<file path="config.mk">
export PLATFORM = asap7
export DESIGN_NAME = write_back_ctrl_flat
export DESIGN_NICKNAME = d
export VERILOG_FILES = /design/src/rtl/write_back_ctrl_pkg.sv /design/src/rtl/write_back_ctrl_if.sv /design/src/rtl/write_back_ctrl_lm_bit_picker.sv /design/src/rtl/write_back_ctrl.sv /design/src/flat_wrapper.sv
export SDC_FILE = /design/constraint.sdc
export NUM_CORES = 1
export LEC_CHECK = 0
export BUFFER_PORTS_ARGS = -buffer_cell BUFx2_ASAP7_75t_R
export CAP_MARGIN = 10
export CORE_ASPECT_RATIO = 0.6
export CORE_MARGIN = 1
export CORE_UTILIZATION = 55
export CORNER = WC
export CTS_CLUSTER_DIAMETER = 30
export CTS_CLUSTER_SIZE = 24
export DETAILED_ROUTE_END_ITERATION = 10
export GPL_ROUTABILITY_DRIVEN = 0
export PLACE_DENSITY = 0.88
export SLEW_MARGIN = 40
export SYNTH_ARGS = -nofsm -noshare
export SYNTH_HDL_FRONTEND = slang
export SYNTH_SLANG_ARGS = --single-unit
</file>
<file path="constraint.sdc">
# times in ps, capacitances in fF
create_clock -name clk -period 890 [get_ports clk]
set_input_delay 178 -clock clk [delete_from_list [all_inputs] [get_ports clk]]
set_output_delay 178 -clock clk [all_outputs]
set_load 2 [all_outputs]
</file>
<file path="src/rtl/write_back_ctrl_pkg.sv">
// wb_pkg: shared encodings for the write-back controller.
//   - opcode values of the instructions the controller decodes
//   - REG_SEL_* / R7_SEL_* source codes; their order matches the write-back muxes
//   - ADD/NDU condition field codes
//   - FSM state type
//   - cond_pass(): evaluates a condition field against the execute flags
package wb_pkg;

  localparam logic [3:0] OP_ADD = 4'b0000;
  localparam logic [3:0] OP_ADI = 4'b0001;
  localparam logic [3:0] OP_NDU = 4'b0010;
  localparam logic [3:0] OP_LHI = 4'b0011;
  localparam logic [3:0] OP_LW  = 4'b0100;
  localparam logic [3:0] OP_SW  = 4'b0101;
  localparam logic [3:0] OP_LM  = 4'b0110;
  localparam logic [3:0] OP_SM  = 4'b0111;
  localparam logic [3:0] OP_JAL = 4'b1000;
  localparam logic [3:0] OP_JLR = 4'b1001;
  localparam logic [3:0] OP_BEQ = 4'b1100;

  // General register write-source mux ordering
  localparam logic [1:0] REG_SEL_MEM   = 2'd0;
  localparam logic [1:0] REG_SEL_ALU   = 2'd1;
  localparam logic [1:0] REG_SEL_IMM   = 2'd2;
  localparam logic [1:0] REG_SEL_PCINC = 2'd3;

  // R7 write-source mux ordering
  localparam logic [1:0] R7_SEL_IMM   = 2'd0;
  localparam logic [1:0] R7_SEL_MEM   = 2'd1;
  localparam logic [1:0] R7_SEL_PCIMM = 2'd2;
  localparam logic [1:0] R7_SEL_ALU   = 2'd3;

  localparam logic [1:0] COND_ALWAYS = 2'b00;
  localparam logic [1:0] COND_ZERO   = 2'b01;
  localparam logic [1:0] COND_CARRY  = 2'b10;
  localparam logic [1:0] COND_NEVER  = 2'b11;

  typedef enum logic [0:0] {
    ST_IDLE = 1'b0,
    ST_LM   = 1'b1
  } wb_state_e;

  function automatic logic cond_pass(input logic [1:0] c, input logic cf, input logic zf);
    case (c)
      COND_ALWAYS: return 1'b1;
      COND_ZERO:   return zf;
      COND_CARRY:  return cf;
      default:     return 1'b0;
    endcase
  endfunction

endpackage

</file>
<file path="src/rtl/write_back_ctrl_if.sv">
// write_back_ctrl_if: instruction handshake from decode/execute plus the
// select/strobe bundle towards the write-back muxes and register file.
//   master: instruction source (drives in_valid/opcode/cond/rd/reg_list/flags)
//   slave : write_back_ctrl (drives in_ready and all write-back controls)
interface write_back_ctrl_if;
  logic       in_valid;
  logic       in_ready;
  logic [3:0] opcode;
  logic [1:0] cond;
  logic [2:0] rd;
  logic [7:0] reg_list;
  logic       carry_flag;
  logic       zero_flag;
  logic [1:0] reg_select;
  logic [1:0] r7_select;
  logic       reg_write;
  logic [2:0] reg_addr;
  logic       r7_write;
  logic [2:0] mem_offset;
  logic       lm_done;

  modport master (
    output in_valid, opcode, cond, rd, reg_list, carry_flag, zero_flag,
    input  in_ready, reg_select, r7_select, reg_write, reg_addr, r7_write,
           mem_offset, lm_done
  );

  modport slave (
    input  in_valid, opcode, cond, rd, reg_list, carry_flag, zero_flag,
    output in_ready, reg_select, r7_select, reg_write, reg_addr, r7_write,
           mem_offset, lm_done
  );
endinterface

</file>
<file path="src/rtl/write_back_ctrl_lm_bit_picker.sv">
// lm_bit_picker: lowest-set-bit priority encoder for the LM register list.
//   list      in  8  remaining registers, bit i = Ri
//   index     out 3  number of the lowest set bit (0 when list is empty)
//   found     out 1  list has at least one set bit
//   remaining out 8  list with the lowest set bit cleared
module lm_bit_picker (
  input  logic [7:0] list,
  output logic [2:0] index,
  output logic       found,
  output logic [7:0] remaining
);

  logic [7:0] lowest_s;

  // Isolate the lowest set bit, then encode its position
  always_comb begin
    lowest_s  = list & ~(list - 8'd1);
    remaining = list & (list - 8'd1);
    found     = |list;
    index     = 3'd0;
    for (int i = 0; i < 8; i++) begin
      index = index | ({3{lowest_s[i]}} & 3'(i));
    end
  end

endmodule

</file>
<file path="src/rtl/write_back_ctrl.sv">
// write_back_ctrl: write-back stage sequencer. Accepts one decoded
// instruction per handshake and, one cycle later, drives the general and R7
// write strobes, their source selects and the destination address. LM is
// expanded into one register write per cycle in ascending register order.
//   clk   : clock, all state on rising edge
//   reset : synchronous, active-low
//   bus   : write_back_ctrl_if.slave (handshake, operands, write-back controls)
module write_back_ctrl
  import wb_pkg::*;
(
  input logic               clk,
  input logic               reset,
  write_back_ctrl_if.slave  bus
);

  wb_state_e  state_r;
  logic [7:0] list_r;
  logic [1:0] reg_select_r;
  logic [1:0] r7_select_r;
  logic       reg_write_r;
  logic [2:0] reg_addr_r;
  logic       r7_write_r;
  logic [2:0] mem_offset_r;
  logic       lm_done_r;

  logic       in_ready_s;
  logic       accept_s;
  logic [7:0] pick_in_s;
  logic [2:0] pick_idx_s;
  logic       pick_found_s;
  logic [7:0] pick_rem_s;
  logic       lm_issue_s;
  logic       lm_last_s;
  logic [2:0] lm_off_s;
  logic       is_r7_s;
  logic       cond_ok_s;
  logic       dec_reg_we_s;
  logic [1:0] dec_reg_sel_s;
  logic       dec_r7_we_s;
  logic [1:0] dec_r7_sel_s;

  // In IDLE the picker looks at the incoming list so the first LM write
  // issues on the accept edge; in LM it walks the latched list.
  lm_bit_picker u_picker (
    .list      (pick_in_s),
    .index     (pick_idx_s),
    .found     (pick_found_s),
    .remaining (pick_rem_s)
  );

  // Handshake and LM issue control
  always_comb begin
    in_ready_s = (state_r == ST_IDLE);
    accept_s   = bus.in_valid & in_ready_s & reset;
    pick_in_s  = (state_r == ST_LM) ? list_r : bus.reg_list;
    lm_issue_s = (state_r == ST_LM) |
                 (accept_s & (bus.opcode == OP_LM) & pick_found_s);
    lm_last_s  = (pick_rem_s == 8'd0);
    lm_off_s   = (state_r == ST_LM) ? (mem_offset_r + 3'd1) : 3'd0;
  end

  // Single-instruction decode; rd=7 redirects the write to the R7 port
  always_comb begin
    is_r7_s       = (bus.rd == 3'd7);
    cond_ok_s     = cond_pass(bus.cond, bus.carry_flag, bus.zero_flag);
    dec_reg_we_s  = 1'b0;
    dec_reg_sel_s = REG_SEL_ALU;
    dec_r7_we_s   = 1'b0;
    dec_r7_sel_s  = R7_SEL_ALU;
    case (bus.opcode)
      OP_ADD, OP_NDU: begin
        dec_reg_we_s = cond_ok_s & ~is_r7_s;
        dec_r7_we_s  = cond_ok_s & is_r7_s;
      end
      OP_ADI: begin
        dec_reg_we_s = ~is_r7_s;
        dec_r7_we_s  = is_r7_s;
      end
      OP_LHI: begin
        dec_reg_we_s  = ~is_r7_s;
        dec_reg_sel_s = REG_SEL_IMM;
        dec_r7_we_s   = is_r7_s;
        dec_r7_sel_s  = R7_SEL_IMM;
      end
      OP_LW: begin
        dec_reg_we_s  = ~is_r7_s;
        dec_reg_sel_s = REG_SEL_MEM;
        dec_r7_we_s   = is_r7_s;
        dec_r7_sel_s  = R7_SEL_MEM;
      end
      OP_JAL: begin
        // Link to rd is dropped when rd=7: the branch target wins R7
        dec_reg_we_s  = ~is_r7_s;
        dec_reg_sel_s = REG_SEL_PCINC;
        dec_r7_we_s   = 1'b1;
        dec_r7_sel_s  = R7_SEL_PCIMM;
      end
      OP_JLR: begin
        dec_reg_we_s  = ~is_r7_s;
        dec_reg_sel_s = REG_SEL_PCINC;
        dec_r7_we_s   = 1'b1;
        dec_r7_sel_s  = R7_SEL_ALU;
      end
      OP_BEQ: begin
        dec_r7_we_s  = bus.zero_flag;
        dec_r7_sel_s = R7_SEL_PCIMM;
      end
      default: begin
        dec_reg_we_s = 1'b0;
        dec_r7_we_s  = 1'b0;
      end
    endcase
  end

  // FSM and registered write-back controls; strobes default low each cycle
  always_ff @(posedge clk) begin
    if (!reset) begin
      state_r      <= ST_IDLE;
      list_r       <= 8'd0;
      reg_select_r <= 2'd0;
      r7_select_r  <= 2'd0;
      reg_write_r  <= 1'b0;
      reg_addr_r   <= 3'd0;
      r7_write_r   <= 1'b0;
      mem_offset_r <= 3'd0;
      lm_done_r    <= 1'b0;
    end else begin
      reg_write_r <= 1'b0;
      r7_write_r  <= 1'b0;
      lm_done_r   <= 1'b0;
      if (lm_issue_s) begin
        if (pick_idx_s == 3'd7) begin
          r7_write_r  <= 1'b1;
          r7_select_r <= R7_SEL_MEM;
        end else begin
          reg_write_r  <= 1'b1;
          reg_select_r <= REG_SEL_MEM;
          reg_addr_r   <= pick_idx_s;
        end
        mem_offset_r <= lm_off_s;
        list_r       <= pick_rem_s;
        lm_done_r    <= lm_last_s;
        state_r      <= lm_last_s ? ST_IDLE : ST_LM;
      end else if (accept_s) begin
        // Empty-list LM lands here and decodes to no strobes
        reg_write_r <= dec_reg_we_s;
        r7_write_r  <= dec_r7_we_s;
        if (dec_reg_we_s) begin
          reg_select_r <= dec_reg_sel_s;
          reg_addr_r   <= bus.rd;
        end else begin
          reg_select_r <= reg_select_r;
        end
        if (dec_r7_we_s) begin
          r7_select_r <= dec_r7_sel_s;
        end else begin
          r7_select_r <= r7_select_r;
        end
      end else begin
        state_r <= state_r;
      end
    end
  end

  assign bus.in_ready   = in_ready_s;
  assign bus.reg_select = reg_select_r;
  assign bus.r7_select  = r7_select_r;
  assign bus.reg_write  = reg_write_r;
  assign bus.reg_addr   = reg_addr_r;
  assign bus.r7_write   = r7_write_r;
  assign bus.mem_offset = mem_offset_r;
  assign bus.lm_done    = lm_done_r;

endmodule

</file>
<file path="src/flat_wrapper.sv">
// flat-port wrapper written by rule: the top's interface ports become plain ports
module write_back_ctrl_flat import wb_pkg::*;
  (clk, reset, bus_in_valid, bus_opcode, bus_cond, bus_rd, bus_reg_list, bus_carry_flag, bus_zero_flag, bus_in_ready, bus_reg_select, bus_r7_select, bus_reg_write, bus_reg_addr, bus_r7_write, bus_mem_offset, bus_lm_done);
  write_back_ctrl_if bus_i ();
  input logic clk;
  input logic reset;
  input wire logic [$bits(bus_i.in_valid)-1:0] bus_in_valid;
  input wire logic [$bits(bus_i.opcode)-1:0] bus_opcode;
  input wire logic [$bits(bus_i.cond)-1:0] bus_cond;
  input wire logic [$bits(bus_i.rd)-1:0] bus_rd;
  input wire logic [$bits(bus_i.reg_list)-1:0] bus_reg_list;
  input wire logic [$bits(bus_i.carry_flag)-1:0] bus_carry_flag;
  input wire logic [$bits(bus_i.zero_flag)-1:0] bus_zero_flag;
  output wire logic [$bits(bus_i.in_ready)-1:0] bus_in_ready;
  output wire logic [$bits(bus_i.reg_select)-1:0] bus_reg_select;
  output wire logic [$bits(bus_i.r7_select)-1:0] bus_r7_select;
  output wire logic [$bits(bus_i.reg_write)-1:0] bus_reg_write;
  output wire logic [$bits(bus_i.reg_addr)-1:0] bus_reg_addr;
  output wire logic [$bits(bus_i.r7_write)-1:0] bus_r7_write;
  output wire logic [$bits(bus_i.mem_offset)-1:0] bus_mem_offset;
  output wire logic [$bits(bus_i.lm_done)-1:0] bus_lm_done;
  assign bus_i.in_valid = bus_in_valid;
  assign bus_i.opcode = bus_opcode;
  assign bus_i.cond = bus_cond;
  assign bus_i.rd = bus_rd;
  assign bus_i.reg_list = bus_reg_list;
  assign bus_i.carry_flag = bus_carry_flag;
  assign bus_i.zero_flag = bus_zero_flag;
  assign bus_in_ready = bus_i.in_ready;
  assign bus_reg_select = bus_i.reg_select;
  assign bus_r7_select = bus_i.r7_select;
  assign bus_reg_write = bus_i.reg_write;
  assign bus_reg_addr = bus_i.reg_addr;
  assign bus_r7_write = bus_i.r7_write;
  assign bus_mem_offset = bus_i.mem_offset;
  assign bus_lm_done = bus_i.lm_done;
  write_back_ctrl u_core (.clk(clk), .reset(reset), .bus(bus_i));
endmodule
</file>
<file path="asap7_excerpts/config.mk">
# Some lines of asap7/config.mk
# A value set with ?= is a default, which the design's own settings replace.
export DONT_USE_CELLS          = *x1p*_ASAP7* *xp*_ASAP7*
export DONT_USE_CELLS          += SDF* ICG*
export IO_PLACER_H             ?= M4
export IO_PLACER_V             ?= M5
export PLACE_DENSITY ?= 0.60
export MIN_ROUTING_LAYER       ?= M2
export MIN_CLK_ROUTING_LAYER   ?= M4
export MAX_ROUTING_LAYER       ?= M7
</file>
<file path="asap7_excerpts/tech.lef">
# Some lines of asap7/lef/asap7_tech_1x_201209.lef
LAYER M2
  TYPE ROUTING ;
  DIRECTION HORIZONTAL ;
  WIDTH 0.018 ;
  PITCH 0.045 0.036 ;
END M2
LAYER M3
  TYPE ROUTING ;
  DIRECTION VERTICAL ;
  PITCH 0.036 ;
  WIDTH 0.018 ;
END M3
LAYER M4
  TYPE ROUTING ;
  DIRECTION HORIZONTAL ;
  PITCH 0.048 ;
  WIDTH 0.024 ;
END M4
LAYER M5
  TYPE ROUTING ;
  DIRECTION VERTICAL ;
  PITCH 0.048 ;
  WIDTH 0.024 ;
END M5
LAYER M6
  TYPE ROUTING ;
  DIRECTION HORIZONTAL ;
  PITCH 0.064 ;
  WIDTH 0.032 ;
END M6
LAYER M7
  TYPE ROUTING ;
  DIRECTION VERTICAL ;
  PITCH 0.064 ;
  WIDTH 0.032 ;
  TYPE ROUTING ;
  DIRECTION VERTICAL ;
END M7
# Some lines of asap7/lef/asap7sc7p5t_28_R_1x_220121a.lef
SITE asap7sc7p5t
  CLASS CORE ;
  SIZE 0.054 BY 0.270 ;
END asap7sc7p5t
</file>
<file path="asap7_excerpts/setRC.tcl">
# Some lines of asap7/setRC.tcl
# Resistance in kohm and capacitance in fF, per um of wire. Final timing uses extracted values instead.
set_layer_rc -layer M2 -resistance 4.62311E-02 -capacitance 1.84542E-01
set_layer_rc -layer M3 -resistance 3.63251E-02 -capacitance 1.53955E-01
set_layer_rc -layer M4 -resistance 2.03083E-02 -capacitance 1.89434E-01
set_layer_rc -layer M5 -resistance 1.93005E-02 -capacitance 1.71593E-01
set_layer_rc -layer M6 -resistance 1.18619E-02 -capacitance 1.76146E-01
set_layer_rc -layer M7 -resistance 1.25311E-02 -capacitance 1.47030E-01
set_wire_rc -signal -resistance 3.23151E-02 -capacitance 1.73323E-01
set_wire_rc -clock -resistance 5.13971E-02 -capacitance 1.44549E-01
</file>
<file path="asap7_excerpts/cells.lib">
/* Excerpt of the cell library that the flow read, with its values unchanged. Cells: for some kinds
   of gate, the type with the most total area after synthesis of run 1. It also covers part of the
   worst setup path after synthesis of run 1. Some of that path's arcs have their delay table, with
   only the index points near the path's slews and loads. Of an arc's conditions, only those that
   set its delay on the path are kept. Further tables are examples, with their first few index
   points only. Units and nominal conditions, the same in each file, are given once. Other cells,
   attributes and tables are omitted. */
/* asap7/lib/NLDM/asap7sc7p5t_AO_RVT_SS_nldm_211120.lib.gz */
library (asap7sc7p5t_AO_RVT_SS_nldm_211120) {
  delay_model : table_lookup;
  capacitive_load_unit (1,ff);
  leakage_power_unit : "1pW";
  time_unit : "1ps";
  voltage_unit : "1V";
  nom_temperature : 100;
  nom_voltage : 0.63;
  operating_conditions (PVT_0P63V_100C) {
    process : 1;
    temperature : 100;
    voltage : 0.63;
  }
  lu_table_template (delay_template_7x7_x1) {
    variable_1 : input_net_transition;
    variable_2 : total_output_net_capacitance;
  }
  cell (AO21x1_ASAP7_75t_R) {
    area : 0.08748;
    leakage_power () {
      value : 1595.57;
    }
    pin (Y) {
      direction : output;
      function : "(A1 * A2) + (B)";
      max_capacitance : 46.08;
    }
    pin (A1) {
      direction : input;
      capacitance : 0.514506;
    }
    pin (A2) {
      direction : input;
      capacitance : 0.528252;
    }
    pin (B) {
      direction : input;
      capacitance : 0.529141;
    }
  }
  cell (AO32x1_ASAP7_75t_R) {
    area : 0.11664;
    pin (Y) {
      direction : output;
      function : "(A1 * A2 * A3) + (B1 * B2)";
      max_capacitance : 46.08;
      timing () {
        related_pin : "B1";
        timing_sense : positive_unate;
        timing_type : combinational;
        when : "(A1 * A2 * !A3 * B2)";
        cell_fall (delay_template_7x7_x1) {
          index_1 ("20, 40, 80");
          index_2 ("0.72, 1.44, 2.88");
          values ( \
            "46.2675, 51.5442, 60.2453", \
            "52.4547, 57.7129, 66.4182", \
            "63.6341, 69.0472, 77.8756" \
          );
        }
      }
    }
    pin (A1) {
      direction : input;
      capacitance : 0.466978;
    }
    pin (A2) {
      direction : input;
      capacitance : 0.382854;
    }
    pin (A3) {
      direction : input;
      capacitance : 0.431154;
    }
    pin (B1) {
      direction : input;
      capacitance : 0.415392;
    }
    pin (B2) {
      direction : input;
      capacitance : 0.373094;
    }
  }
}
/* asap7/lib/NLDM/asap7sc7p5t_INVBUF_RVT_SS_nldm_220122.lib.gz */
library (asap7sc7p5t_INVBUF_RVT_SS_nldm_211120) {
  lu_table_template (delay_template_7x7_x1) {
    variable_1 : input_net_transition;
    variable_2 : total_output_net_capacitance;
  }
  cell (BUFx2_ASAP7_75t_R) {
    area : 0.0729;
    pin (Y) {
      direction : output;
      function : "A";
      max_capacitance : 92.16;
      timing () {
        related_pin : "A";
        timing_sense : positive_unate;
        timing_type : combinational;
        cell_fall (delay_template_7x7_x1) {
          index_1 ("5, 10, 20, 40");
          index_2 ("1.44, 2.88, 5.76");
          values ( \
            "27.6902, 32.3373, 40.2369", \
            "29.3422, 33.9744, 41.8852", \
            "32.9584, 37.607, 45.5072", \
            "39.9892, 44.6455, 52.5143" \
          );
        }
      }
    }
    pin (A) {
      direction : input;
      capacitance : 0.5065;
    }
  }
  cell (INVx1_ASAP7_75t_R) {
    area : 0.04374;
    leakage_power () {
      value : 707.158;
    }
    pin (Y) {
      direction : output;
      function : "!A";
      max_capacitance : 46.08;
      timing () {
        related_pin : "A";
        timing_sense : negative_unate;
        timing_type : combinational;
        cell_fall (delay_template_7x7_x1) {
          index_1 ("5, 10");
          index_2 ("5.76, 11.52, 23.04");
          values ( \
            "32.5206, 60.4052, 116.053", \
            "34.4091, 62.2385, 117.783" \
          );
        }
      }
    }
    pin (A) {
      direction : input;
      capacitance : 0.578766;
    }
  }
}
/* asap7/lib/NLDM/asap7sc7p5t_OA_RVT_SS_nldm_211120.lib.gz */
library (asap7sc7p5t_OA_RVT_SS_nldm_211120) {
  lu_table_template (delay_template_7x7_x1) {
    variable_1 : input_net_transition;
    variable_2 : total_output_net_capacitance;
  }
  power_lut_template (power_template_7x7_x1) {
    variable_1 : input_transition_time;
    variable_2 : total_output_net_capacitance;
  }
  cell (OA211x2_ASAP7_75t_R) {
    area : 0.11664;
    pin (Y) {
      direction : output;
      function : "(A1 * B * C) + (A2 * B * C)";
      max_capacitance : 92.16;
      timing () {
        related_pin : "B";
        timing_sense : positive_unate;
        timing_type : combinational;
        when : "(A1 * !A2 * C)";
        cell_rise (delay_template_7x7_x1) {
          index_1 ("10, 20");
          index_2 ("1.44, 2.88, 5.76");
          values ( \
            "40.259, 46.7814, 57.7156", \
            "42.9015, 49.4173, 60.3467" \
          );
        }
      }
    }
    pin (A1) {
      direction : input;
      capacitance : 0.452518;
    }
    pin (A2) {
      direction : input;
      capacitance : 0.481403;
    }
    pin (B) {
      direction : input;
      capacitance : 0.364942;
    }
    pin (C) {
      direction : input;
      capacitance : 0.375156;
    }
  }
  cell (OA21x2_ASAP7_75t_R) {
    area : 0.10206;
    leakage_power () {
      value : 2495.68;
    }
    pin (Y) {
      direction : output;
      function : "(A1 * B) + (A2 * B)";
      max_capacitance : 92.16;
      internal_power () {
        related_pin : "B";
        when : "(!A1 * A2)";
        rise_power (power_template_7x7_x1) {
          index_1 ("5, 10, 20");
          index_2 ("1.44, 2.88");
          values ( \
            "0.137654, 0.143701", \
            "0.135728, 0.141562", \
            "0.132475, 0.137758" \
          );
        }
      }
    }
    pin (A1) {
      direction : input;
      capacitance : 0.513005;
    }
    pin (A2) {
      direction : input;
      capacitance : 0.542924;
    }
    pin (B) {
      direction : input;
      capacitance : 0.531608;
    }
  }
}
/* asap7/lib/NLDM/asap7sc7p5t_SEQ_RVT_SS_nldm_220123.lib */
library (asap7sc7p5t_SEQ_RVT_SS_nldm_220123) {
  power_lut_template (passive_power_template_7x1) {
    variable_1 : input_transition_time;
  }
  cell (DFFHQNx1_ASAP7_75t_R) {
    area : 0.2916;
    leakage_power () {
      value : 3148.24;
    }
    pin (QN) {
      direction : output;
      function : "IQN";
      max_capacitance : 46.08;
    }
    pin (CLK) {
      direction : input;
      capacitance : 0.446638;
      internal_power () {
        when : "(!D * !QN)";
        fall_power (passive_power_template_7x1) {
          index_1 ("5, 10, 20");
          values ( \
            "0.451302, 0.449199, 0.445102" \
          );
        }
      }
    }
    pin (D) {
      direction : input;
      capacitance : 0.524726;
    }
    ff (IQN,IQNN) {
      clocked_on : "CLK";
      next_state : "!D";
    }
  }
}
/* asap7/lib/NLDM/asap7sc7p5t_SIMPLE_RVT_SS_nldm_211120.lib.gz */
library (asap7sc7p5t_SIMPLE_RVT_SS_nldm_211120) {
  lu_table_template (delay_template_7x7_x1) {
    variable_1 : input_net_transition;
    variable_2 : total_output_net_capacitance;
  }
  cell (NAND2x1_ASAP7_75t_R) {
    area : 0.08748;
    leakage_power () {
      value : 1019.9;
    }
    pin (Y) {
      direction : output;
      function : "(!A) + (!B)";
      max_capacitance : 46.08;
      timing () {
        related_pin : "B";
        timing_sense : negative_unate;
        timing_type : combinational;
        cell_rise (delay_template_7x7_x1) {
          index_1 ("20, 40, 80");
          index_2 ("0.72, 1.44");
          values ( \
            "17.548, 22.3197", \
            "23.1055, 29.3877", \
            "30.7731, 39.3122" \
          );
        }
      }
    }
    pin (A) {
      direction : input;
      capacitance : 0.924899;
    }
    pin (B) {
      direction : input;
      capacitance : 0.924444;
    }
  }
  cell (OR3x1_ASAP7_75t_R) {
    area : 0.08748;
    pin (Y) {
      direction : output;
      function : "(A) + (B) + (C)";
      max_capacitance : 46.08;
      timing () {
        related_pin : "B";
        timing_sense : positive_unate;
        timing_type : combinational;
        cell_fall (delay_template_7x7_x1) {
          index_1 ("20, 40, 80");
          index_2 ("1.44, 2.88");
          values ( \
            "51.1394, 60.1678", \
            "55.5064, 64.4964", \
            "63.2275, 72.5394" \
          );
        }
      }
    }
    pin (A) {
      direction : input;
      capacitance : 0.549179;
    }
    pin (B) {
      direction : input;
      capacitance : 0.510903;
    }
    pin (C) {
      direction : input;
      capacitance : 0.511424;
    }
  }
}
</file>
Yosys cells after proc, flatten, opt, wreduce, memory -nomap -nowiden. Cells that the tools add are included. W data, S select, Z words.

Flip-flop bits (word level): 22. Bits of input ports: 22. Output and inout port bits: 14. Logic and storage cells: 84.

Add/sub/neg operators: 2. Equality and inequality tests: 14. Mux-type cells: 26. Bitwise gates (word level): 18. Reductions and logical operators: 15.

Operators with widths (number): $and A8 B8 Y8 (2); $mux W2 (8); $mux W3 (5); $eq A4 B4 Y1 const B (3); $or A3 B3 Y3 (4); $pmux W2 S3 (2); $eq A4 B2 Y1 const B (2); $eq A4 B3 Y1 const B (2); $logic_not A8 Y1 (1); $mux W8 (1); $not A8 Y8 (1); $reduce_or A8 Y1 (1); $sub A8 B1 Y8 const B (1); $mux W1 (7); $and A1 B1 Y1 (6); $eq A3 B3 Y1 const B (2); $reduce_and A3 Y1 (2); $reduce_bool A2 Y1 (3); $reduce_or A2 Y1 (3); $reduce_or A5 Y1 (1); $eq A4 B1 Y1 const B (1); $logic_not A4 Y1 (1); $ne A2 B2 Y1 const B (2); $pmux W1 S4 (1); 12 further kinds (13).

Longest topological paths before layout. Gate-level depths: netlist of run 1.

Depth in word-level cells: 13. Gate-level depth with buffers: 10. Depth with buffers taken out: 7.

Cells and area by module. Synthesis of run 1 repeated with hierarchy kept, for this count alone.

Cells, all modules: 192. Area total of the unflattened synthesis: 21.928 µm².

Modules (own cells, without submodules): write_back_ctrl (times used 1, cells each 164, area each 19.246 µm², sequential area each 6.415 µm²); lm_bit_picker (times used 1, cells each 28, area each 2.683 µm², sequential area each 0.000 µm²).

Worst setup path before layout of run 1. OpenSTA, ideal clock, no wires.

Kind: input to register. Start point: in reset. End point: reg u_core.reg_addr_r[1], in the netlist u_core.bus.reg_addr[1]. Setup time: 27.6 ps. Data arrival time: 546.2 ps. Data required time: 862.4 ps. Setup slack: 316.3 ps. Cell stages on the path: 9. Path buffers: 2. Path through: INVx1 -> OR3x1 -> OA21x2 -> AO21x1 -> BUFx2 -> AO32x1 -> NAND2x1 -> OA211x2 -> BUFx2.

Word-level cells in the longest chain between the ends: 6.

RTL lines: start, declared (line flat_wrapper.sv:6) `input logic reset;`; $and A1 B1 Y1 (line write_back_ctrl.sv:54) `accept_s = bus.in_valid & in_ready_s & reset;`; $and A1 B1 Y1 (2 in series) (line write_back_ctrl.sv:57) `(accept_s & (bus.opcode == OP_LM) & pick_found_s);`; $or A1 B1 Y1 (line write_back_ctrl.sv:56) `lm_issue_s = (state_r == ST_LM) |`; $ne A2 B2 Y1 (no line) / $reduce_bool A2 Y1 (equally long branches); $reduce_and A3 Y1 (no line); end signal, assigned (line write_back_ctrl.sv:138) `reg_addr_r <= pick_idx_s;`; end signal, assigned (line write_back_ctrl.sv:150) `reg_addr_r <= bus.rd;`; end, declared (line write_back_ctrl.sv:21) `logic [2:0] reg_addr_r;`.

Several ways; a longest one is shown, not always the timed one. A chain may end at the register's enable or synchronous reset.

Final worst setup path of run 1.
Start point: reg u_core.state_r. End point: reg u_core.reg_addr_r[1], in the netlist u_core.bus.reg_addr[1].

Word-level cells in the longest chain between the ends: 13.

RTL lines: start, declared (line write_back_ctrl.sv:16) `wb_state_e state_r;`; start signal, assigned (line write_back_ctrl.sv:143) `state_r <= lm_last_s ? ST_IDLE : ST_LM;`; start signal, assigned (line write_back_ctrl.sv:160) `state_r <= state_r;`; $mux W8 (line write_back_ctrl.sv:55) `pick_in_s = (state_r == ST_LM) ? list_r : bus.reg_list;`; $sub A8 B1 Y8 (line write_back_ctrl_lm_bit_picker.sv:17) `lowest_s = list & ~(list - 8'd1);`; $not A8 Y8 (line write_back_ctrl_lm_bit_picker.sv:17); $and A8 B8 Y8 (line write_back_ctrl_lm_bit_picker.sv:17); $or A1 B2 Y2 (line write_back_ctrl_lm_bit_picker.sv:22) `index = index | ({3{lowest_s[i]}} & 3'(i));`; $or A3 B2 Y3 (line write_back_ctrl_lm_bit_picker.sv:22); $or A3 B3 Y3 (4 in series) (line write_back_ctrl_lm_bit_picker.sv:22); $eq A3 B3 Y1 (line write_back_ctrl.sv:132) `if (pick_idx_s == 3'd7) begin`; $ne A2 B2 Y1 (no line); $reduce_and A3 Y1 (no line).

Several ways; a longest one is shown, not always the timed one. The select of a mux whose other input is x is not followed.

The excerpt's cells in the synthesized netlist of run 1.
Cells by type: DFFHQNx1 (number 21, area of all instances 6.124 µm²); OA21x2 (number 21, area of all instances 2.143 µm²); NAND2x1 (number 17, area of all instances 1.487 µm²); AO21x1 (number 16, area of all instances 1.400 µm²); INVx1 (number 31, area of all instances 1.356 µm²); OR3x1 (number 15, area of all instances 1.312 µm²); OA211x2 (number 5, area of all instances 0.583 µm²); BUFx2 (number 7, area of all instances 0.510 µm²); AO32x1 (number 2, area of all instances 0.233 µm²); other types (20) (number 62, area of all instances 6.561 µm²); total (number 197, area of all instances 21.710 µm²).

Worst setup path after synthesis of run 1, arc by arc. OpenSTA, ideal clock, no wires.

Kind: input to register. Input arrival: 178.0 ps.

Arc by arc: INVx1 (arc A->Y, edges rise->fall, input transition 0.0 ps, fanout 8, output load 7.51 fF, cell delay 39.1 ps, output arrival 217.1 ps); OR3x1 (arc B->Y, edges fall->fall, input transition 76.4 ps, fanout 4, output load 2.50 fF, cell delay 69.4 ps, output arrival 286.5 ps); OA21x2 (arc A1->Y, edges fall->fall, input transition 37.6 ps, fanout 5, output load 3.56 fF, cell delay 51.4 ps, output arrival 337.9 ps); AO21x1 (arc B->Y, edges fall->fall, input transition 28.4 ps, fanout 1, output load 0.51 fF, cell delay 35.5 ps, output arrival 373.4 ps); BUFx2 (arc A->Y, edges fall->fall, input transition 14.4 ps, fanout 8, output load 5.36 fF, cell delay 42.4 ps, output arrival 415.8 ps); AO32x1 (arc B1->Y, edges fall->fall, input transition 33.6 ps, fanout 1, output load 0.92 fF, cell delay 52.0 ps, output arrival 467.7 ps); NAND2x1 (arc B->Y, edges fall->rise, input transition 20.7 ps, fanout 1, output load 0.36 fF, cell delay 15.4 ps, output arrival 483.1 ps); OA211x2 (arc B->Y, edges rise->rise, input transition 16.9 ps, fanout 1, output load 0.51 fF, cell delay 37.9 ps, output arrival 520.9 ps); BUFx2 (arc A->Y, edges rise->rise, input transition 16.3 ps, fanout 1, output load 0.52 fF, cell delay 25.2 ps, output arrival 546.1 ps).

Data arrival time: 546.1 ps. Data required time: 862.4 ps. Setup slack: 316.3 ps.

==> results of run 1 <==
worst reg2reg max path, stage by stage, from the launching register on:
cell	delay, ps
DFFHQNx1_ASAP7_75t_R	155
INVx2_ASAP7_75t_R	77
OR4x1_ASAP7_75t_R	86
AO222x2_ASAP7_75t_R	84
OR2x2_ASAP7_75t_R	52
AO32x1_ASAP7_75t_R	81
NAND2x1_ASAP7_75t_R	35
OA211x2_ASAP7_75t_R	43
cell usage after synthesis, drive strengths merged:
master	instances	area [µm²]
OR2	5	0.4374
AO21	16	1.400
OAI22	1	0.1458
OR3	15	1.312
DFFHQN	21	6.124
OA211	5	0.5832
MAJ	1	0.1312
AO22	1	0.1312
AO32	2	0.2333
NAND3	1	0.1604
AND2	8	0.6998
AOI22	1	0.1458
OR5	1	0.1166
INV	32	1.414
AOI21	4	0.4666
NAND2	17	1.487
AO31	1	0.2333
OR4	3	0.3062
AO221	1	0.1458
OAI21	2	0.2333
AO222	1	0.1750
NOR2	14	1.225
AND4	2	0.2041
AND3	9	0.7873
OA21	21	2.143
NOR3	2	0.3208
BUF	10	0.9477
routing by layer:
layer  wire [µm]  vias up
M1             -      723
M2           174      902
M3           167      138
M4            64       25
M5            19        0
M6             0        0
M7             0        -
final cells by class:
type                    instances  area share (%)
repair buffers                 36           10.58
well taps                      34           3.998
flip-flops and latches         21           24.69
multi-input cells             134           53.32
clock buffers                   4           1.705
inverters                      32           5.703
power by group through the flow:
stage                logic (W)  clock network [W]  registers [W]
floorplan           0.00000770                  0      0.0000239
global placement     0.0000100                  0      0.0000239
detailed placement   0.0000101                  0      0.0000239
CTS                  0.0000101          0.0000134      0.0000230
global route         0.0000106          0.0000144      0.0000230
finish               0.0000102          0.0000134      0.0000230
stage by stage:
step	cell area, µm²	util, %	worst slack (ps)	total power, W	std cells
final	24.80	67.15	257.5	0.00004659	261
after CTS	24.80	67.15	264.5	0.00004652	261
after global routing	24.80	67.15	241.6	0.00004802	261
after floorplan	21.71	-	316.3	0.00003158	197
after global placement	24.38	66.01	250.4	0.00003396	257
after detailed placement	24.38	66.01	241.0	0.00003404	257
registers in the layout, summed over array words and instances, names as in the netlist:
register / count
u_core.bus.lm_done: 1
u_core.bus.mem_offset: 3
u_core.bus.r7_select: 2
u_core.bus.r7_write: 1
u_core.bus.reg_addr: 3
u_core.bus.reg_select: 2
u_core.bus.reg_write: 1
u_core.list_r: 7
u_core.state_r: 1
how the worst max path moves through the flow:
stage	start	end	slack, ps	cells past startpoint
floorplan	reset	u_core.bus.reg_addr[1]	316	9
global placement	reset	u_core.bus.reg_addr[1]	250	8
detailed placement	reset	u_core.bus.reg_addr[1]	241	8
CTS	u_core.state_r	u_core.bus.reg_addr[1]	265	7
global route	u_core.state_r	u_core.bus.reg_addr[1]	242	7
finish	u_core.state_r	u_core.bus.reg_addr[1]	258	7
cell families after synthesis:
logic type                 synth area share [%]
AOI/OAI and AO/OA                         27.80
adders and majority gates                0.6044
buffers and inverters                     10.88
DFF                                       28.21
and+or+nand+nor                           32.51
==> results.txt, run 1 <==
----------------------------------------------------
[Power and ir drop]
  Clock network fraction of design power ... between 20 and 30%
  Share of power burned in registers ... ~49%
  Reported net switching power ... 0.00001245 W
  Internal Power ... roughly 0.000034 W
  Static leakage power ... ~320 nW
  Max rail drop VDD ... between 0.7 and 0.8 mV
  Share of power burned in combinational logic ... 21.8%
  Fraction of power spent switching nets ... a little over a quarter
  P per Cell Area ... roughly 1900 nW/µm²

[Yosys]
  Synthesized instance count ... ~200
  Post-synthesis average cell area ... 0.1102 µm²
  Total of warnings raised by yosys ... 1
  Nets in the synthesized netlist ... about 220
  Number of different library cells in the post-synthesis netlist ... 29
  Summed instance area of the synthesized netlist ... 21.71 µm²
  Sequential cell area fraction in the yosys report ... 28.21%
  Number of synthesized register bits ... 21

[Global routing]
  Overflow left after global routing ... 0
  Global-route wire length before repair ... approximately 700 µm
  M2 global-route usage ... 19.75%
  Total routing resource utilization after global routing ... just under 8%
  Layer with the highest usage after global routing ... M2
  Number of global-route vias before repair ... roughly 1600
  Pin count of the biggest net entering global routing ... 16
  Global routing M4 resource utilization ... around 3.7%
  GRT M3 Usage ... 12.37%

[Finish]
  Sequential cell area ... roughly 6.1 µm²
  Area grow syn2layout ... 14.24%
  Most common library cell in the layout ignoring fill and taps ... BUFx2_ASAP7_75t_R
  Area occupied by multi-input gates ... approximately 13 µm²
  Number of diodes ... 0
  Number of filler cells placed in the layout ... between 200 and 250
  Commonest non-fill, non-tap cells in the layout ... BUFx2_ASAP7_75t_R (39), INVx1_ASAP7_75t_R (31), OA21x2_ASAP7_75t_R (21), DFFHQNx1_ASAP7_75t_R (21), NAND2x1_ASAP7_75t_R (17)
  Share of post-route cells with drive strength above 1 ... ~37%
  Final Net Count ... 250

[Die]
  Total core area ... approximately 37 µm²
  Boundary Pins ... 36
  X dimension of the die ... 10.11 µm
  Row count ... 17
  Overall die height ... 6.866 µm
  Initial standard-cell utilization of the core ... approximately 59%
  Die area ... around 70 µm²

[Route]
  Via count normalized by instance count ... 6.851
  Drt total wl ... about 430 µm
  Number of DRC violations after detailed-routing iteration 0 ... 32
  Post-detailed-route DRC marker count ... 0
  Wire length per cell ... approximately 1.6 µm
  Antenna-violating nets left ... 0
  Number of detailed-route iterations in the first pass ... 2
  Vias after detailed routing ... roughly 1800

[Setup path]
  Crit start category ... register
  Delay-heaviest family, CP ... compound AO/OA/AOI/OAI gates
  List of cells traversed by the critical path ... INVx2 > OR4x1 > AO222x2 > OR2x2 > AO32x1 > NAND2x1 > OA211x2
  Number of cells on the worst reg-to-reg path ... 7
  Critical-path cell with the highest stage delay ... DFFHQNx1_ASAP7_75t_R
  Max Fanout on Critical Path ... 13
  Flop-to-flop setup slack ... between 200 and 300 ps
  Required time at the worst-slack endpoint ... roughly 940 ps
  Worst endpoint data arrival time ... 685 ps
  Crit-path max cell delay ... approximately 160 ps
  Type of destination of the critical path ... register
  Capture instance of the worst register-to-register path ... u_core.bus.reg_addr[1]
  Type of the worst setup path ... reg -> reg
  Launch instance of the worst register-to-register path ... u_core.state_r
  Worst path bufs/invs ... 1

[STA]
  Tightest slew margin relative to the limit ... between 40 and 50%
  Final setup fails ... 0
  Final setup TNS ... 0 ps
  Tightest Pin Transition ... around 170 ps
  Fin Clk Skew ... 7.465 ps
  Setup repair after global routing missed its margin ... false
  Count of endpoints failing hold in the final timing report ... 0
  Time the final worst path needs with I/O delays and setup ... around 630 ps
  Max-slew violations ... 0
  Fmax ... 1581 MHz
  Final cycle utilization of the critical path ... 71.07%
  Post-Route Hold Slack ... between 90 and 100 ps

[Min path]
  Cell count of the worst hold path ... 2
  Hold/Removal Path Class ... reg -> reg
  Critical hold path startpoint ... u_core.bus.r7_select[1]
  Hold Crit Endpoint ... u_core.bus.r7_select[1]

[Clock network]
  Resized cells post-CTS ... 0
  Maximum buffer depth of the clock tree ... 2
  Number of buffers inserted during clock tree synthesis ... 3
  Number of buffers inserted for hold repair after clock tree synthesis ... 0
  Clock root buffer ... BUFx2_ASAP7_75t_R
  Later-pin clock latency in the skew report ... approximately 73 ps
  Clock transition at the registers of the reported paths ... roughly 60 ps
  Count of clock tree sinks ... 21
  Number of H-tree levels ... 1
  Post-CTS setup-driven buffer insertion count ... 0
  Clock tree from TritonCTS ... done

[Placed design]
  Number of port buffers ... 35
  Post-DP HPWL ... 349.6 µm

[Outcome]
  Status ... finished, final reports clean

[Flow run]
  Number of max-cap violations ... 0

----------------------------------------------------
No activity file was read; power rests on OpenSTA's default activity.
==> run 2, diff against run 1 <==
Settings changed: ABC_AREA from default to 1.
Clock period 890 ps to 630 ps, I/O delays scaled along.
==> run 2 against run 1 <==
Compared with the run above: setup slack worse by 220 ps; power is 45% higher; first-iteration DRC count is 66% lower; synthesized area is 4.9% higher; final area is 4.9% higher; critical endpoint is now u_core.bus.reg_addr[2]; largest cell class unchanged.
==> results.txt, run 2 <==
----------------------------------------------------
[Outcome]
  Status ... finished, final reports clean

[Die]
  Boundary Pins ... 36 (unchanged)
  X dimension of the die ... 10.31 µm (+1.9%)
  Die area ... 71.98 µm² (+3.7%)
  Row count ... 18 (+1)
  Initial standard-cell utilization of the core ... 56.72% (-2.1 points)
  Overall die height ... 6.984 µm (+1.7%)
  Total core area ... 40.15 µm² (+8.7%)

[STA]
  Setup repair after global routing missed its margin ... false
  Worst setup slack after layout ... 33.88 ps (-223.6 ps)
  Tightest slew margin relative to the limit ... 59.41% (+12 points)
  Fmax ... 1678 MHz (+6.1%)
  Count of endpoints failing hold in the final timing report ... 0 (unchanged)
  Max-slew violations ... 0 (unchanged)
  Time the final worst path needs with I/O delays and setup ... 596.1 ps (-36.38 ps)
  Post-Route Hold Slack ... 78.85 ps (-19.90 ps)
  Final setup TNS ... 0 ps (unchanged)
  Fin Clk Skew ... 6.667 ps (-0.7976 ps)
  Final setup fails ... 0 (unchanged)
  Tightest Pin Transition ... 129.9 ps (-37.09 ps)
  Final cycle utilization of the critical path ... 94.62% (+24 points)

[Route]
  Vias after detailed routing ... 1628 (-8.9%)
  Wire length per cell ... 1.468 µm (-10%)
  Via count normalized by instance count ... 6.143 (-10%)
  Antenna-violating nets left ... 0 (unchanged)
  Number of DRC violations after detailed-routing iteration 0 ... 11 (-66%)
  Number of detailed-route iterations in the first pass ... 4 (+2)
  Post-detailed-route DRC marker count ... 0 (unchanged)
  Drt total wl ... 389 µm (-8.7%)

[Placed design]
  Number of port buffers ... 35 (unchanged)
  # placed instances ... 261 (+1.6%)
  Worst setup timing slack at the placement stage ... 41.09 ps (-199.9 ps)
  Post-DP HPWL ... 338.9 µm (-3.1%)

[Yosys]
  Top-count cell post-synth ... INVx1_ASAP7_75t_R
  Arithmetic-cell share of the synthesized area counting full adders, half adders and majority gates ... 0% (-0.60 points)
  Number of different library cells in the post-synthesis netlist ... 27 (-6.9%)
  Primary flip-flop cell chosen by synthesis mapping ... DFFHQNx1_ASAP7_75t_R
  Summed instance area of the synthesized netlist ... 22.77 µm² (+4.9%)
  Fraction of synthesis flops using an asynchronous set or reset pin ... 0% (unchanged)
  Fraction of the mapped netlist area in simple logic gates ... 33.80% (+1.3 points)
  Compound-cell area share of the yosys netlist ... 27.59% (-0.21 points)
  Nets in the synthesized netlist ... 216 (-1.4%)
  Cell accounting for the most synthesized area ... DFFHQNx1_ASAP7_75t_R
  Cell types occupying the most area after synthesis ... DFFHQNx1_ASAP7_75t_R (27%), AOI21x1_ASAP7_75t_R (11%), NAND2x1_ASAP7_75t_R (8.5%), NOR2x1_ASAP7_75t_R (6.5%), INVx1_ASAP7_75t_R (5.8%)
  Synthesized instance count ... 194 (-1.5%)
  Total of warnings raised by yosys ... 1 (unchanged)
  Post-synthesis average cell area ... 0.1174 µm² (+6.5%)
  Post-synth top area share ... 26.89% (-1.3 points)
  Share of the synthesized netlist area taken by xor and xnor gates ... 0% (unchanged)
  Leading cell types by count after synthesis ... INVx1_ASAP7_75t_R (30), NAND2x1_ASAP7_75t_R (22), AOI21x1_ASAP7_75t_R (21), DFFHQNx1_ASAP7_75t_R (21), NOR2x1_ASAP7_75t_R (17)
  Sequential cell area fraction in the yosys report ... 26.89% (-1.3 points)
  Largest family of logic cells by synthesized area ... simple AND/OR/NAND/NOR gates
  Number of synthesized register bits ... 21 (unchanged)

[Finish]
  Number of standard cells in the final layout excluding fillers ... 265 (+1.5%)
  Number of diodes ... 0 (unchanged)
  Sequential cell area ... 6.138 µm² (+0.24%)
  Commonest non-fill, non-tap cells in the layout ... BUFx2_ASAP7_75t_R (40), INVx1_ASAP7_75t_R (30), NAND2x1_ASAP7_75t_R (22), AOI21x1_ASAP7_75t_R (21), DFFHQNx1_ASAP7_75t_R (20)
  Number of filler cells placed in the layout ... 213 (-3.6%)
  Share of post-route cells with drive strength above 1 ... 31.44% (-5.1 points)
  Area occupied by multi-input gates ... 13.98 µm² (+5.7%)
  Max reg flops ... 7 (unchanged)
  Largest reg by FF count ... u_core.list_r
  Area grow syn2layout ... 14.28% (about the same)
  Final Net Count ... 252 (+0.80%)
  Most common library cell in the layout ignoring fill and taps ... BUFx2_ASAP7_75t_R

[Global routing]
  Pin count of the biggest net entering global routing ... 15 (-1)
  GRT M3 Usage ... 12.26% (-0.10 points)
  Overflow left after global routing ... 0 (unchanged)
  Global-route wire length before repair ... 673 µm (-4.0%)
  M2 global-route usage ... 17.33% (-2.4 points)
  Total routing resource utilization after global routing ... 7.095% (-0.63 points)
  Number of global-route vias before repair ... 1553 (-5.5%)
  Global routing M4 resource utilization ... 3.566% (-0.12 points)
  Layer with the highest usage after global routing ... M2

[Setup path]
  Crit-path max cell delay ... 157 ps (+2 ps)
  Crit start category ... register
  Max Fanout on Critical Path ... 14 (+1)
  Type of destination of the critical path ... register
  Worst endpoint data arrival time ... 653 ps (-32 ps)
  Critical-path cell with the highest stage delay ... DFFHQNx2_ASAP7_75t_R
  Required time at the worst-slack endpoint ... 687 ps (-255 ps)
  List of cells traversed by the critical path ... BUFx2 > NAND2x1 > OAI21x1 > NOR2x2 > NAND3x1 > OAI21x1 > AOI21x1 > NOR2x2 > NOR2x1 > NOR2x2
  Type of the worst setup path ... reg -> reg
  Library cell appearing most often on the critical path ... NOR2x2_ASAP7_75t_R

[Clock network]
  Count of clock tree sinks ... 21 (unchanged)
  Clock transition at the registers of the reported paths ... 58 ps (about the same)
  Resized cells post-CTS ... 0 (unchanged)
  Clock root buffer ... BUFx2_ASAP7_75t_R
  Number of H-tree levels ... 1 (unchanged)
  Later-pin clock latency in the skew report ... 72 ps (about the same)
  Post-CTS setup-driven buffer insertion count ... 0 (unchanged)
  Number of buffers inserted for hold repair after clock tree synthesis ... 0 (unchanged)
  Maximum buffer depth of the clock tree ... 2 (unchanged)
  Number of buffers inserted during clock tree synthesis ... 3 (unchanged)
  Clock tree from TritonCTS ... done

[Power and ir drop]
  Max rail drop VDD ... 0.9685 mV (+29%)
  P per Cell Area ... 2598 nW/µm² (+38%)
  Static leakage power ... 310.5 nW (-2.6%)
  Total power of the final layout ... 0.00006762 W (+45%)

[Min path]
  Hold/Removal Path Class ... reg -> reg

[Flow run]
  Number of max-cap violations ... 0 (unchanged)

----------------------------------------------------
run 2: cell types whose count changed in the layout (fill, tap and decap cells not counted), moves of 4 or more:
cell,before,now
OR3x1_ASAP7_75t_R,15,5
OAI21x1_ASAP7_75t_R,2,11
NAND3x1_ASAP7_75t_R,1,5
AOI21x1_ASAP7_75t_R,4,21
NAND2x1_ASAP7_75t_R,17,22
AND3x1_ASAP7_75t_R,9,5
NOR2x2_ASAP7_75t_R,0,4
OA21x2_ASAP7_75t_R,21,7
OR2x2_ASAP7_75t_R,5,1
run 2: final timing paths:
check,from,to,slack [ps],depth (start not counted)
worst max-delay path,u_core.state_r,u_core.bus.reg_addr[2],34,10
worst max register to register,u_core.state_r,u_core.bus.reg_addr[2],34,10
worst min-delay path,u_core.bus.r7_select[0],u_core.bus.r7_select[0],79,1
worst min register to register,u_core.bus.r7_select[0],u_core.bus.r7_select[0],79,1
run 2: layout make-up:
type                    instances  share of cell area [%]
clock buffers                   4                   1.625
repair buffers                 39                   11.04
flip-flops and latches         21                   23.59
well taps                      36                   4.034
multi-input cells             131                   53.73
inverters                      34                   5.994
run 2: layer usage:
metal	wire [µm]	vias to the layer above
M5	14	0
M3	160	89
M6	0	0
M2	167	823
M7	0	-
M1	-	692
M4	46	24
run 2: power by group:
| group | internal (W) | total [W] | switching [W] |
|---|---|---|---|
| Combinational | 0.00000637 | 0.0000160 | 0.00000934 |
| Clock | 0.00000906 | 0.0000189 | 0.00000986 |
| Sequential | 0.0000322 | 0.0000327 | 0.000000488 |
| Total | 0.0000476 | 0.0000676 | 0.0000197 |
run 2: cells by family (layout without fill, tap and decap cells):
group	after synthesis	in the layout
simple gates	74	74
compound gates	57	57
buf+inv	42	77
flops	21	21
run 2: per-stage QoR:
stage	area, µm²	utilization [%]
global route	26.03	64.81
finish	26.03	64.81
floorplan	22.77	-
CTS	26.03	64.81
global placement	25.43	63.33
detailed placement	25.60	63.76
run 2: worst max-delay path, delay by kind of cell, from the launching register on:
kind	cells	cell delay (ps)
and+or+nand+nor	6	203
buffers and inverters	1	83
DFF	1	157
AOI/OAI and AO/OA	3	134
==> run 3, diff against run 2 <==
Settings changed: PLACE_DENSITY 0.88 to 0.87, SYNTH_HIERARCHICAL from default to 1, SYNTH_MINIMUM_KEEP_SIZE from default to 0.
==> run 3 against run 2 <==
Compared with the run above: clock skew increased by 0.088 ps; utilization decreased by 0.74 points; routed wire length increased by 15%; sequential cell count increased by 1; critical path type unchanged; combinational power increased by 22%; first-iteration DRC count increased by 36%; final area increased by 9.8%; power increased by 1.7%.
==> results.txt, run 3 <==
----------------------------------------------------
[Setup path]
  Type of the worst setup path ... reg -> reg
  Delay-heaviest family, CP ... simple AND/OR/NAND/NOR gates
  Type of destination of the critical path ... register
  Crit start category ... register
  Critical-path cell with the highest stage delay ... DFFHQNx1_ASAP7_75t_R
  Crit-path max cell delay ... 103 ps (-54 ps)
  List of cells traversed by the critical path ... BUFx6f > NOR2x1 > AO21x1 > NOR2x2 > NAND2x2 > NOR2x2 > NAND2x1 > NAND3x1 > OAI21x1 > BUFx2 > AOI21x1 > OAI21x1 > NAND2x1 > AOI21x1
  Worst path bufs/invs ... 2 (+1)
  Required time at the worst-slack endpoint ... 680 ps (-7 ps)
  Max Fanout on Critical Path ... 15 (+1)
  Number of cells on the worst reg-to-reg path ... 14 (+4)
  Worst endpoint data arrival time ... 656 ps (+3 ps)
  Critical path depth in cells ... 14 (+4)

[Power and ir drop]
  P per Cell Area ... 2406 nW/µm² (-7.4%)
  Max rail drop VDD ... 0.8544 mV (-12%)
  Static leakage power ... 334.7 nW (+7.8%)

[Clock network]
  Number of H-tree levels ... 1 (unchanged)
  Clock tree from TritonCTS ... done
  Maximum buffer depth of the clock tree ... 2 (unchanged)
  Clock root buffer ... BUFx2_ASAP7_75t_R
  Count of clock tree sinks ... 22 (+4.8%)
  Number of buffers inserted for hold repair after clock tree synthesis ... 0 (unchanged)
  Number of buffers inserted during clock tree synthesis ... 3 (unchanged)
  Clock transition at the registers of the reported paths ... 61 ps (+3 ps)
  Later-pin clock latency in the skew report ... 73 ps (about the same)

[STA]
  Fmax ... 1650 MHz (-1.6%)
  Post-Route Hold Slack ... 101.4 ps (+22.51 ps)
  Setup repair after global routing missed its margin ... false
  Fin Clk Skew ... 6.755 ps (+0.08781 ps)
  Tightest Pin Transition ... 158.5 ps (+28.59 ps)
  Time the final worst path needs with I/O delays and setup ... 606.1 ps (+9.975 ps)
  Tightest slew margin relative to the limit ... 50.48% (-8.9 points)
  Max-slew violations ... 0 (unchanged)
  Final setup fails ... 0 (unchanged)
  Count of endpoints failing hold in the final timing report ... 0 (unchanged)
  Final setup TNS ... 0 ps (unchanged)
  Final cycle utilization of the critical path ... 96.21% (+1.6 points)

[Global routing]
  Overflow left after global routing ... 0 (unchanged)
  Total routing resource utilization after global routing ... 7.692% (+0.60 points)
  Number of global-route vias before repair ... 1712 (+10%)
  Global-route wire length before repair ... 752 µm (+12%)
  Pin count of the biggest net entering global routing ... 20 (+5)

[Route]
  Drt total wl ... 447 µm (+15%)
  Via count normalized by instance count ... 6.060 (-1.4%)
  Number of detailed-route iterations in the first pass ... 2 (-2)
  Vias after detailed routing ... 1818 (+12%)
  Antenna-violating nets left ... 0 (unchanged)
  Wire length per cell ... 1.490 µm (+1.5%)
  Number of DRC violations after detailed-routing iteration 0 ... 15 (+4)
  Post-detailed-route DRC marker count ... 0 (unchanged)

[Yosys]
  Synthesized instance count ... 232 (+20%)
  Primary flip-flop cell chosen by synthesis mapping ... DFFHQNx1_ASAP7_75t_R
  Total of warnings raised by yosys ... 34 (+33)
  Cell accounting for the most synthesized area ... DFFHQNx1_ASAP7_75t_R
  Nets in the synthesized netlist ... 254 (+18%)
  Summed instance area of the synthesized netlist ... 25.36 µm² (+11%)
  Fraction of synthesis flops using an asynchronous set or reset pin ... 0% (unchanged)
  Top-count cell post-synth ... INVx1_ASAP7_75t_R
  Leading cell types by count after synthesis ... INVx1_ASAP7_75t_R (42), NOR2x1_ASAP7_75t_R (28), NAND2x1_ASAP7_75t_R (27), DFFHQNx1_ASAP7_75t_R (22), AOI21x1_ASAP7_75t_R (16)
  Cell types occupying the most area after synthesis ... DFFHQNx1_ASAP7_75t_R (25%), NOR2x1_ASAP7_75t_R (9.7%), NAND2x1_ASAP7_75t_R (9.3%), AOI21x1_ASAP7_75t_R (7.4%), INVx1_ASAP7_75t_R (7.2%)
  Post-synthesis average cell area ... 0.1093 µm² (-6.9%)
  Post-synth top area share ... 25.30% (-1.6 points)
  Sequential cell area fraction in the yosys report ... 25.30% (-1.6 points)
  Number of different library cells in the post-synthesis netlist ... 26 (-3.7%)
  Number of synthesized register bits ... 22 (+4.8%)

[Finish]
  Share of post-route cells with drive strength above 1 ... 29.77% (-1.7 points)
  Largest reg by FF count ... u_core/list_r
  Number of diodes ... 0 (unchanged)
  Max reg flops ... 8 (+1)
  Commonest non-fill, non-tap cells in the layout ... INVx1_ASAP7_75t_R (42), BUFx2_ASAP7_75t_R (41), NOR2x1_ASAP7_75t_R (28), NAND2x1_ASAP7_75t_R (27), DFFHQNx1_ASAP7_75t_R (22)
  Area grow syn2layout ... 12.71%
  Most common library cell in the layout ignoring fill and taps ... INVx1_ASAP7_75t_R
  Final Core Density ... 64.07% (-0.74 points)
  Final Net Count ... 285 (+13%)
  Cell area after layout ... 28.58 µm² (+9.8%)

[Die]
  Initial standard-cell utilization of the core ... 56.85% (+0.13 points)
  X dimension of the die ... 10.77 µm (+4.4%)
  Row count ... 19 (+1)
  Overall die height ... 7.259 µm (+3.9%)
  Die area ... 78.14 µm² (+8.6%)
  Boundary Pins ... 36 (unchanged)
  Total core area ... 44.60 µm² (+11%)

[Placed design]
  Number of port buffers ... 35 (unchanged)
  Dpl cell area ... 28.15 µm² (+10%)
  Post-DP HPWL ... 385.8 µm (+14%)

[Outcome]
  Status ... finished, final reports clean

[Min path]
  Cell count of the worst hold path ... 2 (+1)
  Hold/Removal Path Class ... reg -> reg

[Flow run]
  Number of max-cap violations ... 0 (unchanged)

----------------------------------------------------
## run 3: kinds of logic after synthesis
kind of cell	share of synthesized area, %
AND/OR/NAND/NOR	37.55
flip-flops	25.30
other	0.1725
buffers and inverters	12.88
AO/OA/AOI/OAI	24.09
## run 3: through the flow
stage	worst slack, ps	cells	total power [W]
global placement	23.08	295	0.00005515
CTS	5.777	299	0.00006906
finish	23.91	300	0.00006874
detailed placement	16.54	295	0.00005533
floorplan	1.330	232	0.00005172
global route	0.1011	300	0.00007105
## run 3: per-layer routing
| metal | track usage, % | routed length, µm |
|---|---|---|
| M6 | 0 | 0 |
| M4 | 3.704 | 63 |
| M5 | 1.264 | 9 |
| M3 | 12.47 | 175 |
| M7 | 0 | 0 |
| M2 | 20.42 | 200 |
## run 3: final timing paths
check / endpoint / slack, ps / from
setup / recovery: u_core/bus.r7_select[1] / 24 / u_core/state_r
hold / removal: u_core/list_r[2] / 101 / u_core/list_r[2]
setup reg to reg: u_core/bus.r7_select[1] / 24 / u_core/state_r
hold reg to reg: u_core/list_r[2] / 101 / u_core/list_r[2]
## run 3: where the power goes
group	switching, W	leakage, nW	total [W]	internal, W
Combinational	0.0000116	275	0.0000195	0.00000764
Sequential	0.000000546	56.3	0.0000345	0.0000339
Clock	0.0000103	3.89	0.0000148	0.00000443
Total	0.0000224	335	0.0000687	0.0000460
## run 3: what timing repair did
action | 4_1_cts | 5_1_grt
setup endpoints to repair | 0 | 8
gates resized for setup | 0 | 3
setup buffers | 0 | 1
## run 3: final cells by class
| cell class | count | area, µm² |
|---|---|---|
| inverters | 45 | 2.027 |
| flip-flops and latches | 22 | 6.415 |
| clock buffers | 3 | 0.2187 |
| clock inverters | 1 | 0.07290 |
| fillers | 258 | 16.02 |
| repair buffers | 40 | 3.062 |
| multi-input cells | 150 | 15.63 |
| tie cells | 1 | 0.04374 |
| well taps | 38 | 1.108 |
## run 3: worst register-to-register path, stage by stage, from the launching register on
cell	delay (ps)
DFFHQNx1_ASAP7_75t_R	103
BUFx6f_ASAP7_75t_R	47
NOR2x1_ASAP7_75t_R	22
AO21x1_ASAP7_75t_R	49
NOR2x2_ASAP7_75t_R	42
NAND2x2_ASAP7_75t_R	28
NOR2x2_ASAP7_75t_R	30
NAND2x1_ASAP7_75t_R	31
NAND3x1_ASAP7_75t_R	22
OAI21x1_ASAP7_75t_R	45
BUFx2_ASAP7_75t_R	70
AOI21x1_ASAP7_75t_R	27
OAI21x1_ASAP7_75t_R	25
NAND2x1_ASAP7_75t_R	23
AOI21x1_ASAP7_75t_R	19
